`src/rtl/reg_file_wb_if.sv`:
```
// Bus bundle between the write-back / decode stages and the register file.
// Carries the RegWrite strobe, the write index and data, both read ports,
// and the commit status outputs.
// master: the datapath side (drives write and read indices, samples the results).
// slave : the register file (drives read data and commit status).
interface reg_file_wb_if #(
  parameter int unsigned DATA_W = 32,
  parameter int unsigned CNT_W  = 16
);
  logic              RegWrite;
  logic [4:0]        Write_Register;
  logic [DATA_W-1:0] Write_Data;
  logic [4:0]        Read_Register1;
  logic [4:0]        Read_Register2;
  logic [DATA_W-1:0] Read_Data1;
  logic [DATA_W-1:0] Read_Data2;
  logic [31:0]       wr_onehot;
  logic [CNT_W-1:0]  commit_count;
  logic [4:0]        last_wr_addr;

  modport master (
    output RegWrite, Write_Register, Write_Data, Read_Register1, Read_Register2,
    input  Read_Data1, Read_Data2, wr_onehot, commit_count, last_wr_addr
  );

  modport slave (
    input  RegWrite, Write_Register, Write_Data, Read_Register1, Read_Register2,
    output Read_Data1, Read_Data2, wr_onehot, commit_count, last_wr_addr
  );
endinterface

```
`src/rtl/reg_file_wb.sv`:
```
// 32 x DATA_W MIPS register file with write-back commit tracking.
// r0 reads as zero and ignores writes; r28/r29 reset to GP_INIT/SP_INIT.
// Two combinational read ports with same-cycle write-to-read bypass.
// Ports:
//   clk, reset        : rising-edge clock, synchronous active-high reset
//   bus (slave)       : RegWrite/Write_Register/Write_Data write port,
//                       Read_Register1/2 -> Read_Data1/2 (combinational),
//                       wr_onehot, commit_count, last_wr_addr (registered)
// Optional build macro REGFILE_TRACE_EN adds simulation-only commit/warning
// displays; function and timing are identical with or without it.
module reg_file_wb #(
  parameter int unsigned       DATA_W  = 32,
  parameter logic [DATA_W-1:0] SP_INIT = DATA_W'(32'h0000_3FFC),
  parameter logic [DATA_W-1:0] GP_INIT = DATA_W'(32'h0000_1800),
  parameter int unsigned       CNT_W   = 16
) (
  input logic           clk,
  input logic           reset,
  reg_file_wb_if.slave  bus
);

  localparam int unsigned NREGS = 32;

  logic [DATA_W-1:0] regs [NREGS];
  logic [31:0]       wr_onehot_q;
  logic [CNT_W-1:0]  count_q;
  logic [4:0]        last_q;

  logic              commit_c;
  logic              byp_c;
  logic [DATA_W-1:0] rd1_c;
  logic [DATA_W-1:0] rd2_c;

  // An unknown RegWrite makes these unknown, which the if-branches below
  // treat as false: no commit and no bypass.
  assign commit_c = bus.RegWrite && (bus.Write_Register != 5'd0);
  assign byp_c    = bus.RegWrite && !reset;

  // Storage and commit status; reset takes priority over any write.
  always_ff @(posedge clk) begin
    if (reset) begin
      for (int i = 0; i < NREGS; i++) begin
        regs[i] <= '0;
      end
      regs[28]    <= GP_INIT;
      regs[29]    <= SP_INIT;
      wr_onehot_q <= '0;
      count_q     <= '0;
      last_q      <= '0;
    end else if (commit_c) begin
      regs[bus.Write_Register] <= bus.Write_Data;
      wr_onehot_q              <= 32'(1) << bus.Write_Register;
      count_q                  <= count_q + CNT_W'(1);
      last_q                   <= bus.Write_Register;
    end else begin
      wr_onehot_q <= '0;
    end
  end

  // Read port 1: zero register, then bypass, then storage.
  always_comb begin
    rd1_c = regs[bus.Read_Register1];
    if (bus.Read_Register1 == 5'd0) begin
      rd1_c = '0;
    end else if (byp_c && (bus.Read_Register1 == bus.Write_Register)) begin
      rd1_c = bus.Write_Data;
    end
  end

  // Read port 2: same priority chain as port 1.
  always_comb begin
    rd2_c = regs[bus.Read_Register2];
    if (bus.Read_Register2 == 5'd0) begin
      rd2_c = '0;
    end else if (byp_c && (bus.Read_Register2 == bus.Write_Register)) begin
      rd2_c = bus.Write_Data;
    end
  end

  assign bus.Read_Data1   = rd1_c;
  assign bus.Read_Data2   = rd2_c;
  assign bus.wr_onehot    = wr_onehot_q;
  assign bus.commit_count = count_q;
  assign bus.last_wr_addr = last_q;

`ifdef REGFILE_TRACE_EN
  // Simulation-only trace of commits and suspicious write attempts.
  always @(posedge clk) begin
    if (!reset) begin
      if ($isunknown(bus.RegWrite) || $isunknown(bus.Write_Register)) begin
        $display("%t reg_file_wb ERROR: unknown RegWrite/Write_Register", $time);
      end else if (bus.RegWrite) begin
        if (bus.Write_Register == 5'd0) begin
          if (bus.Write_Data != '0) begin
            $display("%t reg_file_wb WARNING: write of %h to r0 discarded",
                     $time, bus.Write_Data);
          end
        end else begin
          $display("%t reg_file_wb commit r%h <= %h",
                   $time, bus.Write_Register, bus.Write_Data);
        end
      end
    end
  end
`endif

endmodule

```
`src/flat_wrapper.sv`:
```
// flat-port wrapper written by rule: the top's interface ports become plain ports
module reg_file_wb_flat 
#(
  parameter int unsigned       DATA_W  = 32,
  parameter logic [DATA_W-1:0] SP_INIT = DATA_W'(32'h0000_3FFC),
  parameter logic [DATA_W-1:0] GP_INIT = DATA_W'(32'h0000_1800),
  parameter int unsigned       CNT_W   = 16
)
  (clk, reset, bus_RegWrite, bus_Write_Register, bus_Write_Data, bus_Read_Register1, bus_Read_Register2, bus_Read_Data1, bus_Read_Data2, bus_wr_onehot, bus_commit_count, bus_last_wr_addr);
  reg_file_wb_if #(.DATA_W(DATA_W), .CNT_W(CNT_W)) bus_i ();
  input logic clk;
  input logic reset;
  input wire logic [$bits(bus_i.RegWrite)-1:0] bus_RegWrite;
  input wire logic [$bits(bus_i.Write_Register)-1:0] bus_Write_Register;
  input wire logic [$bits(bus_i.Write_Data)-1:0] bus_Write_Data;
  input wire logic [$bits(bus_i.Read_Register1)-1:0] bus_Read_Register1;
  input wire logic [$bits(bus_i.Read_Register2)-1:0] bus_Read_Register2;
  output wire logic [$bits(bus_i.Read_Data1)-1:0] bus_Read_Data1;
  output wire logic [$bits(bus_i.Read_Data2)-1:0] bus_Read_Data2;
  output wire logic [$bits(bus_i.wr_onehot)-1:0] bus_wr_onehot;
  output wire logic [$bits(bus_i.commit_count)-1:0] bus_commit_count;
  output wire logic [$bits(bus_i.last_wr_addr)-1:0] bus_last_wr_addr;
  assign bus_i.RegWrite = bus_RegWrite;
  assign bus_i.Write_Register = bus_Write_Register;
  assign bus_i.Write_Data = bus_Write_Data;
  assign bus_i.Read_Register1 = bus_Read_Register1;
  assign bus_i.Read_Register2 = bus_Read_Register2;
  assign bus_Read_Data1 = bus_i.Read_Data1;
  assign bus_Read_Data2 = bus_i.Read_Data2;
  assign bus_wr_onehot = bus_i.wr_onehot;
  assign bus_commit_count = bus_i.commit_count;
  assign bus_last_wr_addr = bus_i.last_wr_addr;
  reg_file_wb #(.DATA_W(DATA_W), .SP_INIT(SP_INIT), .GP_INIT(GP_INIT), .CNT_W(CNT_W)) u_core (.clk(clk), .reset(reset), .bus(bus_i));
endmodule
```
`config.mk`:
```
export PLATFORM = asap7
export DESIGN_NAME = reg_file_wb_flat
export DESIGN_NICKNAME = d
export VERILOG_FILES = /design/src/rtl/reg_file_wb_if.sv /design/src/rtl/reg_file_wb.sv /design/src/flat_wrapper.sv
export SDC_FILE = /design/constraint.sdc
export NUM_CORES = 2
export LEC_CHECK = 0
export ABC_AREA = 1
export BUFFER_PORTS_ARGS = -buffer_cell BUFx4_ASAP7_75t_R
export CORE_MARGIN = 1.2
export CORE_UTILIZATION = 55
export CORNER = TC
export CTS_CLUSTER_SIZE = 10
export DETAILED_ROUTE_END_ITERATION = 10
export PLACE_DENSITY = 0.79
export SLEW_MARGIN = 30
export SYNTH_ARGS = -nofsm -noshare
export SYNTH_HDL_FRONTEND = slang
export SYNTH_SLANG_ARGS = --single-unit
```
`constraint.sdc`:
```
# times in ps, capacitances in fF
create_clock -name clk -period 290 [get_ports clk]
set_input_delay 58 -clock clk [delete_from_list [all_inputs] [get_ports clk]]
set_output_delay 58 -clock clk [all_outputs]
set_load 0.5 [all_outputs]
```
== Yosys cells after proc, flatten, opt, wreduce, memory -nomap -nowiden ==
Memory sizes are Yosys's and may differ from the RTL's.
Cells that the tools add are included.
Widths: inputs -> output; s select.

* $add $sub $neg: 1
* Multipliers: 0
* Divide/modulo/power cells: 0
* Magnitude comparators: 0
* Equality and inequality tests: 2
* Shifts and indexed selects: 1
* Mux-type cells: 14
* Bitwise logic cells: 3
* Reductions and logical operators: 10

{| class="wikitable"
|+ Operator list
! operator !! number
|-
| $mux 32 || 7
|-
| $reduce_or 32->1 || 1
|-
| $shl 1x5->32 const A || 1
|-
| $add 16x1->16 const B || 1
|-
| $eq 5x5->1 || 2
|-
| $logic_not 5->1 || 2
|-
| $mux 1 || 6
|-
| $mux 5 || 1
|-
| $reduce_bool 5->1 || 1
|-
| $logic_and 1x1->1 || 4
|-
| $or 1x1->1 || 2
|-
| $reduce_or 2->1 || 1
|-
| $logic_not 1->1 || 1
|-
| $not 1->1 || 1
|}

* Flip-flop bits (word level): 53
* Bits in latches: 0
* Bits in writable memories: 1,024
* Memory bits (read-only): 0
* Output and inout bits: 117
* Word-level logic and storage cells: 35
* Memories: 1

{| class="wikitable"
|+ Memories
! memory !! words !! bits a word !! read ports !! clocked after Yosys merged registers in !! wr ports !! line !! source
|-
| u_core.regs || 32 || 32 || 2 || 0 || 32 || reg_file_wb.sv:24 || <nowiki>logic [DATA_W-1:0] regs [NREGS];</nowiki>
|}

== Logic depth before layout (Yosys ltp) ==
* Depth in word-level cells: 7
* Mapped depth: 12
* Mapped depth without buffers: 9

== Worst setup path after synthesis ==
OpenSTA, ideal clock, no wires.

* Path kind: input port to output port
* Start point: input bus_Read_Register1[1]
* End point: output bus_Read_Data1[4]
* Data arrival time: 246.5 ps
* Path slack: -14.5 ps
* Stages: 10
* Path buffers: 3
* Path through: BUFx6f INVx4 BUFx3 BUFx2 AND3x1 NOR3x1 AOI21x1 AOI21x1 AOI21x1 AOI21x1

* Cells in the longest elaborated chain, start to end: 4

{| class="wikitable"
|+ RTL lines
! what !! line !! source
|-
| from (decl) || flat_wrapper.sv:16 || <nowiki>input wire logic [$bits(bus_i.Read_Register1)-1:0] bus_Read_Register1;</nowiki>
|-
| parallel branches: the longest is 3 deep, another holds $mem_v2 32x32 || -- ||
|-
| $mux 32 (*) || reg_file_wb.sv:63 || <nowiki>if (bus.Read_Register1 == 5'd0) begin</nowiki>
|-
| to (decl) || flat_wrapper.sv:18 || <nowiki>output wire logic [$bits(bus_i.Read_Data1)-1:0] bus_Read_Data1;</nowiki>
|}

Mark *: on every way between the ends.

==> impl_metrics.py <==
metrics = {
    "run_status": {
        "run_status": "complete, but fails checks",
        "violations": "setup timing",
    },
    "drt": {
        "dr.pass1.iters": 5,
        "drt-initial-drc-count": 2326,
        "route.detailed.drc": 0,
        "ant_nets": 0,
        "routed_wl_mm": 32.37,
        "wl_per_cell_um": 3.949,
        "vias": 80600,
        "viasPerCell": 9.832,
    },
    "setup_path": {
        "cp_common_cell": "AOI21x1",
        "crit_family": "compound AO/OA/AOI/OAI gates",
        "cp_slowest_cell": "DFFHQNx1",
        "critPathKind": "register to output pin",
        "path_buf_inv": 2,
        "worstPathCellList": "INVx1 > OA21x2 > OA21x2 > OAI21x1 > AOI21x1 > AOI21x1 > AOI21x1 > BUFx4f",
        "cp_data_required_time_ps": 232,
        "cp_max_fo": 2,
        "arrival_ps": 350,
        "slowest_delay_ps": 53,
        "worstSetupStartpointType": "register",
        "endpoint_kind": "output pin",
    },
    "placed_design": {
        "gp_congestion": 0.6703,
        "portBuffers": 166,
        "place_hpwl_mm": 22.13,
        "dp_cells": 7901,
    },
    "synthesis": {
        "ys.flop_type": "DFFHQNx1",
        "postSynthAreaPerCell_um2": 0.1217,
        "synth.distinct_cells": 44,
        "synthArstFlopShare_pct": 0,
        "ys_seq_area_share_pct": 34.09,
        "synthTopCellsByArea": "DFFHQNx1, AO32x1, AOI21x1, OAI21x1, AO21x1",
        "synth_top_area_share_pct": 34.09,
        "syn-num-nets": 7398,
        "synthCells": 7348,
        "synth_area_leader_cell": "DFFHQNx1",
        "synth_warnings": 1,
        "synthesis.area_um2": 894.0,
        "synth-seq-cells": 1045,
    },
    "clock_network": {
        "htreeDepth": 3,
        "cts_tree": "done",
        "cts-root-buf": "BUFx8",
        "clock_latency_ps": 122,
        "clk_pin_slew_worst_paths_ps": 12,
        "cts_sinks": 1045,
        "clockBufferDepth": 3,
        "cts_buffers": 114,
    },
    "power_and_ir_drop": {
        "finalPower_mw": 10.63,
        "cellPowerDensity_nw_per_um2": 10500,
        "power_frac_seq_pct": 41.2,
        "p_switching_mw": 2.878,
        "leakagePower_nw": 978.5,
        "ir_worst_vdd_mv": 6.799,
        "netSwitchingFraction_pct": 27.07,
        "power_frac_comb_pct": 16.8,
        "p_int_mw": 7.755,
        "p_clk_share_pct": 42.0,
    },
    "timing": {
        "period_minus_slack_ps": 408.2,
        "skew_ps": 12.59,
        "relSlewSlack_pct": 58.37,
        "period_share_pct": 140.8,
        "finalHoldViolCount": 0,
        "fmaxAchievable_mhz": 2450,
        "worst_pin_slew_ps": 133.2,
        "setup_slack_ps": -118.2,
        "drv_slew": 0,
        "setup_viol": 64,
        "grt_setup_unrepaired": "true",
    },
    "die": {
        "rows": 148,
        "top_level_ports": 167,
        "die_y_um": 42.72,
        "start_util_pct": 55.61,
        "dieArea_um2": 1825,
        "die_x_um": 42.72,
        "core_area_um2": 1608,
    },
    "layout": {
        "fin_nets": 7872,
        "stdcell_count": 8197,
        "diodes": 0,
        "areaGrowthSynthToFinish_pct": 13.28,
        "drive_gt1_share_pct": 26.32,
        "nFillCells": 7461,
    },
    "min_path": {
        "hold_class": "input port to register",
    },
    "grt": {
        "grt_pass1_vias": 68730,
        "grt_usage_pct": 20.52,
        "grt_max_degree": 53,
        "grt_first_pass_wirelength_mm": 44.71,
        "overflow": 0,
    },
    "flow_run": {
        "maxCapViolations": 0,
    },
}
[kinds of logic after synthesis]
logic type	share of synthesized area, %
AO/OA/AOI/OAI	41.02
XOR/XNOR	0.2169
buffers and inverters	12.60
flip-flops	34.09
other	0.004893
AND/OR/NAND/NOR	12.07
[cell usage in the layout, fill, tap and decap left out, drive strengths merged]
master	count
AOI22	73
AOI21	531
XOR2	2
NOR3	34
AO221	3
CKINVDC	1
OA211	7
AO22	6
AND3	153
OA21	514
NOR2	489
AOI211	85
NAND3	41
NAND2	347
OAI22	78
INV	1034
BUF	1306
AOI221	3
OA22	12
AND4	5
OAI21	488
OR5	1
AND2	57
TIELO	1
AO21	628
XNOR2	10
OR3	22
DFFHQN	1045
AO32	850
[worst paths after layout]
path                              start                          end  slack (ps)  depth (start not counted)
max                 u_core.regs[27][11]           bus_Read_Data1[11]        -118                          8
max reg2reg  u_core.bus.commit_count[1]  u_core.bus.commit_count[14]          14                          8
min reg2reg          u_core.regs[29][5]           u_core.regs[29][5]          54                          1
min                  bus_Write_Data[21]          u_core.regs[16][21]           8                          4
[through the flow]
step,area [um2],setup WS [ps],setup TNS (ps),utilization (%),hold slack (ps)
2_1_floorplan,900.9,-1.416,-35.72,-,49.97
3_3_place_gp,954.5,-113.9,-31380,59.37,51.36
3_5_place_dp,954.5,-114.6,-33505,59.37,52.56
4_1_cts,1006,-123.4,-6648,62.56,0.07083
5_1_grt,1013,-131.2,-7119,62.99,2.787
6_report,1013,-118.2,-6632,62.99,8.408
[cells in the mapped netlist, types with 78 or more instances]
cell type / instances
DFFHQNx1: 1045
INVx1: 1017
AO32x1: 850
AO21x1: 628
BUFx2: 596
AOI21x1: 531
OA21x2: 514
OAI21x1: 488
NOR2x1: 479
NAND2x1: 343
BUFx3: 153
AND3x1: 150
AOI211x1: 85
OAI22x1: 78
[power by group through the flow]
stage	Clock, mW	Combinational, mW	Sequential, mW
final	4.46	1.79	4.38
after global routing	4.55	1.80	4.38
after CTS	4.40	1.72	4.38
after detailed placement	0	1.68	4.49
after global placement	0	1.67	4.49
after floorplan	0	1.17	4.49
[flip-flops by register name, summed over array words and instances (netlist names)]
register and flops:
u_core.bus.commit_count 16, u_core.bus.last_wr_addr 5, u_core.bus.wr_onehot 32, u_core.regs 992
[layer usage]
metal | vias up | track usage [%] | wire length (um)
M6 | 28 | 0.5574 | 234
M1 | 26640 | - | -
M4 | 1705 | 12.32 | 7811
M2 | 41480 | 42.26 | 7913
M7 | - | 0.3014 | 62
M3 | 10570 | 39.57 | 14620
M5 | 168 | 6.311 | 1723
[worst min-delay path: cells and delay by family]
family	cells	cell delay, ps
AOI/OAI and AO/OA	1	14
buffers and inverters	3	67
[cell type report]
class                      count  area [um2]  share of cell area [%]
clock buffer                 119       36.97                   3.651
clock inverter                 1      0.3791                 0.03743
inverter                    1033       47.73                   4.714
multi-input combinational   4439       477.0                   47.10
sequential                  1045       304.7                   30.09
tap                          371       10.82                   1.068
tie                            1     0.04374                0.004319
timing repair buffer        1187       134.9                   13.32
timing repair inverter         1     0.08748                0.008638
[what timing repair did]
item	CTS	global route
cloned	8	4
endpoints found under the setup margin	79	73
endpoints found under the hold margin	119	0
pin swaps	264	165
resized for setup	164	67
hold buffers	55	0
setup buffers	69	44
Note: power is estimated with default switching activity, not from simulation.
